File: config.mk
export PLATFORM = ihp-sg13g2
export DESIGN_NAME = perf_event_monitor_flat
export DESIGN_NICKNAME = d
export VERILOG_FILES = /design/src/rtl/perf_event_monitor_pkg.sv /design/src/rtl/perf_event_monitor_if.sv /design/src/rtl/perf_event_monitor_sat_counter.sv /design/src/rtl/perf_event_monitor.sv /design/src/flat_wrapper.sv
export SDC_FILE = /design/constraint.sdc
export NUM_CORES = 1
export LEC_CHECK = 0
export BUFFER_PORTS_ARGS = -buffer_cell sg13g2_buf_2
export CORE_UTILIZATION = 60
export CTS_CLUSTER_SIZE = 5
export DETAILED_ROUTE_END_ITERATION = 7
export PLACE_DENSITY_LB_ADDON = 0.1
export SYNTH_ARGS = -nofsm -noshare
export SYNTH_HDL_FRONTEND = slang
export SYNTH_SLANG_ARGS = --single-unit
export TNS_END_PERCENT = 100
File: constraint.sdc
create_clock -name clk -period 2 [get_ports clk]
set_input_delay 0.4 -clock clk [delete_from_list [all_inputs] [get_ports clk]]
set_output_delay 0.4 -clock clk [all_outputs]
set_load 0.02 [all_outputs]
File: src/rtl/perf_event_monitor_pkg.sv
`default_nettype none
// ============================================================================
//  Module      : perf_pkg
//  Description : Shared constants for the performance event monitor:
//                readout index map, counter count and FSM state encoding.
//  Revision    : 1.0 - initial release
// ============================================================================
package perf_pkg;

  // Number of real event counters (index 7 is the status word, not a counter)
  localparam int NUM_CNT     = 7;

  // Readout index map
  localparam int PERF_CYC    = 0;
  localparam int PERF_RET    = 1;
  localparam int PERF_IREQ   = 2;
  localparam int PERF_IHIT   = 3;
  localparam int PERF_DREQ   = 4;
  localparam int PERF_DHIT   = 5;
  localparam int PERF_STALL  = 6;
  localparam int PERF_STATUS = 7;

  localparam int STATE_W     = 2;

  typedef enum logic [STATE_W-1:0] {
    ST_IDLE   = 2'd0,
    ST_RUN    = 2'd1,
    ST_FROZEN = 2'd2
  } perfState_t;

endpackage
`default_nettype wire

File: src/rtl/perf_event_monitor_if.sv
`default_nettype none
// ============================================================================
//  Module      : perf_event_monitor_if
//  Description : Control, event-strobe and readout bundle of the performance
//                monitor. The master side (pipeline/debug logic) drives the
//                control pulses, event strobes and read requests; the slave
//                side (the monitor) returns readout data and status.
//  Ports       : start, clr, ev_* (event strobes), rd_req, rd_sel  -> monitor
//                rd_valid, rd_data, running, frozen, err          <- monitor
//  Revision    : 1.0 - initial release
// ============================================================================
interface perf_event_monitor_if #(
  parameter int CNT_W = 32
) ();

  logic             start;
  logic             clr;
  logic             ev_retire;
  logic             ev_halt;
  logic             ev_ireq;
  logic             ev_ihit;
  logic             ev_dreq;
  logic             ev_dhit;
  logic             ev_fstall;
  logic             ev_mstall;
  logic             rd_req;
  logic [2:0]       rd_sel;
  logic             rd_valid;
  logic [CNT_W-1:0] rd_data;
  logic             running;
  logic             frozen;
  logic             err;

  modport master (
    output start, clr, ev_retire, ev_halt, ev_ireq, ev_ihit, ev_dreq, ev_dhit,
           ev_fstall, ev_mstall, rd_req, rd_sel,
    input  rd_valid, rd_data, running, frozen, err
  );

  modport slave (
    input  start, clr, ev_retire, ev_halt, ev_ireq, ev_ihit, ev_dreq, ev_dhit,
           ev_fstall, ev_mstall, rd_req, rd_sel,
    output rd_valid, rd_data, running, frozen, err
  );

endinterface
`default_nettype wire

File: src/rtl/perf_event_monitor_sat_counter.sv
`default_nettype none
// ============================================================================
//  Module      : perf_sat_counter
//  Description : Saturating event counter. Increments on en, sticks at the
//                all-ones value, synchronous clear has priority over en.
//  Ports       : clk, rst (async active-low), clr, en -> cnt[CNT_W-1:0]
//  Revision    : 1.0 - initial release
// ============================================================================
module perf_sat_counter #(
  parameter int CNT_W = 32
) (
  input  logic             clk,
  input  logic             rst,
  input  logic             clr,
  input  logic             en,
  output logic [CNT_W-1:0] cnt
);

  logic [CNT_W-1:0] r_cnt;

  always_ff @(posedge clk or negedge rst) begin
    if (!rst) begin
      r_cnt <= '0;
    end else if (clr) begin
      r_cnt <= '0;
    end else if (en && (r_cnt != {CNT_W{1'b1}})) begin
      r_cnt <= r_cnt + 1'b1;
    end
  end

  assign cnt = r_cnt;

endmodule
`default_nettype wire

File: src/rtl/perf_event_monitor.sv
`default_nettype none
// ============================================================================
//  Module      : perf_event_monitor
//  Description : Hardware performance monitor. Counts cycles, retired
//                instructions, I/D-cache requests and qualified hits, and
//                stall cycles while armed; freezes on halt; flags stray hits
//                as a sticky error; offers a registered indexed readout.
//  Ports       : clk          system clock
//                rst          asynchronous active-low reset
//                bus (slave)  control pulses, event strobes, readout, status
//  Revision    : 1.0 - initial release
// ============================================================================
module perf_event_monitor
  import perf_pkg::*;
#(
  parameter int CNT_W = 32
) (
  input  logic                 clk,
  input  logic                 rst,
  perf_event_monitor_if.slave  bus
);

  perfState_t       r_state;
  logic             r_running;
  logic             r_frozen;
  logic             r_err;
  logic             r_rdValid;
  logic [CNT_W-1:0] r_rdData;

  logic             w_inRun;
  logic             w_countCycle;
  logic             w_strayHit;
  logic [NUM_CNT-1:0] w_cntEn;
  // Entries 0..6 are the counters, entry 7 is the status word, so the
  // readout mux is a plain index into this array.
  logic [CNT_W-1:0] w_rdSrc [NUM_CNT+1];

  assign w_inRun      = (r_state == ST_RUN);
  // A clr cycle discards every event, so counting is gated by ~clr.
  assign w_countCycle = w_inRun & ~bus.clr;
  assign w_strayHit   = (bus.ev_ihit & ~bus.ev_ireq) | (bus.ev_dhit & ~bus.ev_dreq);

  always_comb begin
    w_cntEn             = '0;
    w_cntEn[PERF_CYC]   = w_countCycle;
    w_cntEn[PERF_RET]   = w_countCycle & bus.ev_retire;
    w_cntEn[PERF_IREQ]  = w_countCycle & bus.ev_ireq;
    w_cntEn[PERF_IHIT]  = w_countCycle & bus.ev_ireq & bus.ev_ihit;
    w_cntEn[PERF_DREQ]  = w_countCycle & bus.ev_dreq;
    w_cntEn[PERF_DHIT]  = w_countCycle & bus.ev_dreq & bus.ev_dhit;
    w_cntEn[PERF_STALL] = w_countCycle & (bus.ev_fstall | bus.ev_mstall);
  end

  for (genvar gi = 0; gi < NUM_CNT; gi++) begin : g_cnt
    perf_sat_counter #(
      .CNT_W (CNT_W)
    ) u_cnt (
      .clk (clk),
      .rst (rst),
      .clr (bus.clr),
      .en  (w_cntEn[gi]),
      .cnt (w_rdSrc[gi])
    );
  end

  assign w_rdSrc[PERF_STATUS] = {{(CNT_W-3){1'b0}}, r_err, r_frozen, r_running};

  // State machine; running/frozen are registered alongside the state.
  always_ff @(posedge clk or negedge rst) begin
    if (!rst) begin
      r_state   <= ST_IDLE;
      r_running <= 1'b0;
      r_frozen  <= 1'b0;
    end else begin
      case (r_state)
        ST_IDLE: begin
          if (bus.start) begin
            r_state   <= ST_RUN;
            r_running <= 1'b1;
          end
        end
        ST_RUN: begin
          // clr outranks a halt retiring in the same cycle
          if (!bus.clr && bus.ev_halt) begin
            r_state   <= ST_FROZEN;
            r_running <= 1'b0;
            r_frozen  <= 1'b1;
          end
        end
        ST_FROZEN: begin
          if (bus.clr) begin
            r_state  <= ST_IDLE;
            r_frozen <= 1'b0;
          end
        end
        default: begin
          r_state   <= ST_IDLE;
          r_running <= 1'b0;
          r_frozen  <= 1'b0;
        end
      endcase
    end
  end

  // Sticky stray-hit error; clr in the same cycle wins.
  always_ff @(posedge clk or negedge rst) begin
    if (!rst) begin
      r_err <= 1'b0;
    end else if (bus.clr) begin
      r_err <= 1'b0;
    end else if (w_inRun && w_strayHit) begin
      r_err <= 1'b1;
    end
  end

  // Readout samples pre-increment values; data holds between requests.
  always_ff @(posedge clk or negedge rst) begin
    if (!rst) begin
      r_rdValid <= 1'b0;
      r_rdData  <= '0;
    end else begin
      r_rdValid <= bus.rd_req;
      if (bus.rd_req) begin
        r_rdData <= w_rdSrc[bus.rd_sel];
      end
    end
  end

  assign bus.rd_valid = r_rdValid;
  assign bus.rd_data  = r_rdData;
  assign bus.running  = r_running;
  assign bus.frozen   = r_frozen;
  assign bus.err      = r_err;

endmodule
`default_nettype wire

File: src/flat_wrapper.sv
// flat-port wrapper written by rule: the top's interface ports become plain ports
module perf_event_monitor_flat import perf_pkg::*;
#(
  parameter int CNT_W = 32
)
  (clk, rst, bus_start, bus_clr, bus_ev_retire, bus_ev_halt, bus_ev_ireq, bus_ev_ihit, bus_ev_dreq, bus_ev_dhit, bus_ev_fstall, bus_ev_mstall, bus_rd_req, bus_rd_sel, bus_rd_valid, bus_rd_data, bus_running, bus_frozen, bus_err);
  perf_event_monitor_if #(.CNT_W(CNT_W)) bus_i ();
  input  logic clk;
  input  logic rst;
  input wire logic [$bits(bus_i.start)-1:0] bus_start;
  input wire logic [$bits(bus_i.clr)-1:0] bus_clr;
  input wire logic [$bits(bus_i.ev_retire)-1:0] bus_ev_retire;
  input wire logic [$bits(bus_i.ev_halt)-1:0] bus_ev_halt;
  input wire logic [$bits(bus_i.ev_ireq)-1:0] bus_ev_ireq;
  input wire logic [$bits(bus_i.ev_ihit)-1:0] bus_ev_ihit;
  input wire logic [$bits(bus_i.ev_dreq)-1:0] bus_ev_dreq;
  input wire logic [$bits(bus_i.ev_dhit)-1:0] bus_ev_dhit;
  input wire logic [$bits(bus_i.ev_fstall)-1:0] bus_ev_fstall;
  input wire logic [$bits(bus_i.ev_mstall)-1:0] bus_ev_mstall;
  input wire logic [$bits(bus_i.rd_req)-1:0] bus_rd_req;
  input wire logic [$bits(bus_i.rd_sel)-1:0] bus_rd_sel;
  output wire logic [$bits(bus_i.rd_valid)-1:0] bus_rd_valid;
  output wire logic [$bits(bus_i.rd_data)-1:0] bus_rd_data;
  output wire logic [$bits(bus_i.running)-1:0] bus_running;
  output wire logic [$bits(bus_i.frozen)-1:0] bus_frozen;
  output wire logic [$bits(bus_i.err)-1:0] bus_err;
  assign bus_i.start = bus_start;
  assign bus_i.clr = bus_clr;
  assign bus_i.ev_retire = bus_ev_retire;
  assign bus_i.ev_halt = bus_ev_halt;
  assign bus_i.ev_ireq = bus_ev_ireq;
  assign bus_i.ev_ihit = bus_ev_ihit;
  assign bus_i.ev_dreq = bus_ev_dreq;
  assign bus_i.ev_dhit = bus_ev_dhit;
  assign bus_i.ev_fstall = bus_ev_fstall;
  assign bus_i.ev_mstall = bus_ev_mstall;
  assign bus_i.rd_req = bus_rd_req;
  assign bus_i.rd_sel = bus_rd_sel;
  assign bus_rd_valid = bus_i.rd_valid;
  assign bus_rd_data = bus_i.rd_data;
  assign bus_running = bus_i.running;
  assign bus_frozen = bus_i.frozen;
  assign bus_err = bus_i.err;
  perf_event_monitor #(.CNT_W(CNT_W)) u_core (.clk(clk), .rst(rst), .bus(bus_i));
endmodule
* Word-level counts from Yosys, hierarchy flattened
Index checks and enable logic that the tools add are counted.
** Word-level totals
- Bits of input ports :: 16
- Register bits :: 262
- Output and inout port bits :: 36
** Operators by class
- Reduce and logical (&&, ||, !) cells :: 22
- Add/subtract/negate cells :: 7
- Multiplexer cells :: 29
- Eq/ne operators :: 12
- Magnitude comparators :: 1
- Bitwise operators :: 17
** Operators by type and width (count)
- 32-bit 2-to-1 mux :: 16
- 32-bit by 1-bit adder with 32-bit output (second input constant) :: 7
- 32-bit != test (second input constant) :: 7
- 32-bit binary-select mux with 3-bit select :: 1
- 2-bit nonzero test :: 8
- 1-bit bitwise AND :: 9
- 1-bit logical AND :: 9
- 3-bit AND reduction :: 3
- 1-bit 2-to-1 mux :: 6
- 2-bit 2-to-1 mux :: 3
- 2-bit != test (second input constant) :: 3
- 1-bit one-hot mux with 3 select lines :: 2
- 2-bit one-hot mux with 3 select lines :: 1
- 1-bit inverter :: 5
- 4-bit greater-or-equal comparator (second input constant) :: 1
- 3-bit inverter with 4-bit output :: 1
- 2-bit by 1-bit == test with 1-bit output (second input constant) :: 1
- 2-bit == test (second input constant) :: 1
- 2-bit zero test :: 1
- 1-bit bitwise OR :: 2
- 1-bit zero test :: 1

* Depth between registers and ports, before layout
- Word-level depth :: 7
- Depth in mapped cells :: 10
- Mapped depth without buffers :: 5

* By module
Synthesis repeated with hierarchy kept, for this count alone.
** Second synthesis, totals
- Cells, all modules :: 1623
- Area, all modules :: 28605.7 um2
** Modules (own cells, without submodules)
- perf_sat_counter :: seq. area each 1567.6 um2, area an instance 3155.2 um2, cells each 190, instances 7
- perf_event_monitor :: seq. area each 1861.6 um2, area an instance 6519.0 um2, cells each 293, instances 1

* Least setup slack after synthesis
OpenSTA, ideal clock, no wires.
- Kind :: input to register
- From :: input port bus_clr
- To :: register u_core.g_cnt[3].u_cnt.r_cnt[21]
- Path buffers :: 5
- Stages :: 10
- Arrival time :: 1.451 ns
- Slack :: 0.427 ns
- Cell sequence :: buf_2 -> nor2b_1 -> buf_2 -> and3_1 -> buf_2 -> nand4_1 -> buf_2 -> buf_4 -> nor4_1 -> mux2_1
** Between the ends
- Word-level cells in the longest chain between the ends :: 6
- Elaborated cells between the ends (all ways) :: 7
- Those cells by class :: 1 x mux; 4 x bitwise; 2 x reduce/logical
** Ends and longest elaborated chain
- from (decl) :: line flat_wrapper.sv:11 : input wire logic [$bits(bus_i.clr)-1:0] bus_clr;
- 1-bit inverter :: line perf_event_monitor.sv:40 : assign w_countCycle = w_inRun & ~bus.clr;
- 1-bit bitwise AND :: line perf_event_monitor.sv:40
- 1-bit bitwise AND (2 in series) :: line perf_event_monitor.sv:48 : w_cntEn[PERF_IHIT] = w_countCycle & bus.ev_ireq & bus.ev_ihit;
- 1-bit logical AND :: line perf_event_monitor_sat_counter.sv:26 : end else if (en && (r_cnt != {CNT_W{1'b1}})) begin
- 2-bit nonzero test (no source line)
- to (signal assigned) :: line perf_event_monitor_sat_counter.sv:27 : r_cnt <= r_cnt + 1'b1;
- to (decl) :: line perf_event_monitor_sat_counter.sv:19 : logic [CNT_W-1:0] r_cnt;
Several ways; a longest one is shown, not always the timed one.
A chain may end at the register's enable or synchronous reset.

* Final worst setup path
- From :: register u_core.r_state[0]
- To :: register u_core.g_cnt[4].u_cnt.r_cnt[30]
** Between the ends
- Word-level cells in the longest chain between the ends :: 5
** Ends and longest elaborated chain
- from (decl) :: line perf_event_monitor.sv:23 : perfState_t r_state;
- from (signal assigned) :: line perf_event_monitor.sv:71 : r_state <= ST_IDLE;
- from (signal assigned) :: line perf_event_monitor.sv:78 : r_state <= ST_RUN;
- from (signal assigned) :: line perf_event_monitor.sv:85 : r_state <= ST_FROZEN;
- 2-bit by 1-bit == test with 1-bit output :: line perf_event_monitor.sv:38 : assign w_inRun = (r_state == ST_RUN);
- 1-bit bitwise AND :: line perf_event_monitor.sv:40
- 1-bit bitwise AND :: line perf_event_monitor.sv:49 : w_cntEn[PERF_DREQ] = w_countCycle & bus.ev_dreq;
- 1-bit logical AND :: line perf_event_monitor_sat_counter.sv:26
- 2-bit nonzero test (no source line)
- to (signal assigned) :: line perf_event_monitor_sat_counter.sv:27
- to (decl) :: line perf_event_monitor_sat_counter.sv:19
Every way passes these cells.

==> summary.txt <==
Pwr
  – Clock Power Share: 43.4%
  – Worst VDD drop: 9850 uV
  – Comb pwr share: 5.6%
  – Switch Pwr: 2.46 mW
  – Switch share: 17.0%
  – Cell area power density: 436 nW/um2
  – LEAKAGE: 1360 nW
  – Flop pwr share: 50.9%
  – Int Power: 12.0 mW

Place
  – Gpl congestion: 0.472
  – Post-placement setup slack: 176 ps
  – HPWL Detailed: 50.8 mm
  – I/O Buffers: 51

Timing
  – Max-slew headroom: 82.0%
  – Setup TNS: 0 ps
  – Tcrit/Tclk final: 91.8%
  – Setup ws final: 165 ps
  – Setup Skew: 14.0 ps
  – Worst Tran Pin Value: 452 ps
  – Post-route minimum period: 1840 ps
  – Final hold vios: 0
  – Final setup violation count: 0
  – Fmax: 545 MHz
  – Max-fanout violation count: 0
  – Final Slew Violations: 0
  – RSZ-0062 raised after global routing: no

Detailed routing
  – Total length of routed Metal3 wires: 27.7 mm
  – WL Metal4: 3.19 mm
  – Via count: 14300
  – Vias per cell: 7.18
  – Post-route Metal2 wirelength: 33.7 mm
  – Initial DRC count: 921
  – DR DRC count: 0
  – First-pass DRT Iterations: 5
  – Final ANT Viol Nets: 0
  – WL per Instance: 32.3 um
  – Aggregate routed wire length: 64.6 mm

Logic synthesis
  – YS warnings: 1
  – Ranking of synthesized cells by area: dfrbpq_1 (41%), mux2_1 (7.5%), buf_1 (4.5%)
  – Distinct cells, synth: 38
  – #FFs+latches synth: 262
  – Synth cell count leaders: dfrbpq_1 (262), buf_1 (193), nor2_1 (173), a21oi_1 (153), mux2_1 (130)
  – Top-count cell post-synth: dfrbpq_1
  – Syn nets: 2020
  – Yosys top cell area share: 40.9%
  – Mapped Cells: 2004
  – Mean Syn Cell Area: 15.7 um2
  – Leading register cell type out of synthesis: dfrbpq_1
  – Post-Syn Area: 31400 um2
  – Post-synthesis sequential area ratio: 40.9%
  – Yosys top cell by area: dfrbpq_1

GRT
  – Number of global-route vias before repair: 13700
  – Largest net degree at the start of global routing: 9
  – GR Overflow Total: 0
  – First-pass GRT wire length: 98.3 mm
  – Initial antenna violation count: 0
  – Total Routing Usage GR: 12.0%

Clock network
  – Clock sink total: 262
  – Post-CTS Setup Bufs: 0
  – CTS tree: done
  – Clock transition at path regs: 20 ps
  – Max Root-Sink Buffers: 3
  – Num CTS Buffers: 62
  – Hold-fix buffers at CTS: 0
  – Worst-Skew Late Latency: 330 ps
  – Htree depth: 3
  – CTS root buf: buf_8

Floorplanning
  – Tap Cells: 0
  – Row count: 60
  – Initial core utilization: 60.6%
  – Core Box Area: 51800 um2
  – Die Area: 69600 um2
  – Chip Height: 264 um
  – # IOs: 52
  – Die W: 264 um

Worst setup path
  – Crit Path Max Fanout: 8
  – CP required: 2200 ps
  – WS Path Type: register to register
  – R2r startpoint: u_core.r_state[0]$_DFFE_PN0P_
  – Critical Path AT: 2040 ps
  – CP startpoint: u_core.r_state[0]$_DFFE_PN0P_
  – Startpoint type of the worst setup path: register
  – CP Capture Type: register

Hold path
  – Min-Delay Path Class: input port to register
  – Hold Startpoint: bus_start

Layout
  – Antenna Cells: 0
  – Layout area overhead: 5.30%
  – Fraction of layout cells with a size suffix above 1: 7.92%
  – Final #Nets: 2010
  – Fillers: 2568

Outcome
  – Status: finished, final reports clean

Flow run
  – Max-Cap Viols: 0
## layer usage
layer   vias to the layer above  GRT usage, %  share of wire (%)
Metal4                        4         0.347                4.9
Metal1                     7140             -                  -
Metal5                        -             0              0.019
Metal2                     6728          30.7                 52
Metal3                      456          18.3                 43
## final timing paths
| path | endpoint | slack (ps) | depth (start not counted) |
|---|---|---|---|
| max | u_core.g_cnt[4].u_cnt.cnt[30]$_DFFE_PN0P_ | 160 | 7 |
| min | u_core.bus.running$_DFFE_PN0P_ | 270 | 3 |
| max reg2reg | u_core.g_cnt[4].u_cnt.cnt[30]$_DFFE_PN0P_ | 160 | 7 |
| min reg2reg | u_core.g_cnt[5].u_cnt.cnt[15]$_DFFE_PN0P_ | 300 | 2 |
| max in group asynchronous | u_core.g_cnt[3].u_cnt.cnt[2]$_DFFE_PN0P_ | 940 | 4 |
| min in group asynchronous | u_core.g_cnt[0].u_cnt.cnt[23]$_DFFE_PN0P_ | 390 | 1 |
## area by class of cell
| type | count | area (um2) | share of cell area [%] |
|---|---|---|---|
| Clock buffer | 66 | 2780 | 8.40 |
| Inverter | 67 | 365 | 1.10 |
| Multi-Input combinational cell | 1323 | 14900 | 45.0 |
| Sequential cell | 262 | 12800 | 38.8 |
| Timing Repair Buffer | 278 | 2200 | 6.67 |
## power by group through the flow
stage               Combinational (mW)  Clock, mW  Sequential (mW)
detailed placement               0.813          0             7.41
floorplan                        0.511          0             7.40
global placement                 0.800          0             7.40
finish                           0.814       6.26             7.35
CTS                              0.817       6.28             7.35
global route                     0.883       6.52             7.36
## critical path, cell delays in order, from the launching register on
cell,delay (ps)
dfrbpq_1,220
nor2b_1,220
buf_4,180
buf_2,120
nand3_1,300
nor4_2,340
nand3_1,180
mux2_1,160
## state kept, by name, indices dropped and copies added, names as in the netlist
register                count
u_core.bus.running          1
u_core.g_cnt.u_cnt.cnt    224
u_core.bus.rd_valid         1
u_core.bus.rd_data         32
u_core.r_state              2
u_core.bus.frozen           1
u_core.bus.err              1
## cells in the final DEF (no fill, tap or decap), types with 41 or more instances in the layout
cell type  Yosys  layout
nand2_1       86      86
a21oi_1      153     153
nor2_1       173     173
buf_16         1      56
or3_1         67      67
buf_2        111      68
nor2b_1       87      87
nor4_1        42      41
nand4_1       69      69
nand3_1       75      75
mux2_1       130     130
o21ai_1      111     111
dfrbpq_1     262     262
inv_1         67      67
nor3_1        96      96
buf_1        193     205
## kinds of logic after synthesis
logic type	share of synthesized area [%]
AOI/OAI and AO/OA	9.34
xor gates and xnor gates	0.693
buffers and inverters	11.8
DFF	40.9
muxes	11.8
and+or+nand+nor	25.5
## through the flow
step           instances  hold WS, ps  area, um2  power (mW)  util, %
2_1_floorplan       2004          274      31400        7.91        -
3_3_place_gp        1930          290      30300        8.20     58.4
3_5_place_dp        1930          292      30300        8.22     58.4
4_1_cts             1996          233      33100        14.5     63.8
5_1_grt             1996          248      33100        14.8     63.8
6_report            1996          268      33100        14.4     63.8
## timing repair
| item | 4_1_cts | 5_1_grt |
|---|---|---|
| setup endpoints to repair | 0 | 2 |
| hold endpoints to repair | 0 | 0 |
| gates resized for setup | 0 | 1 |
Note: power is estimated with default switching activity, not from simulation.
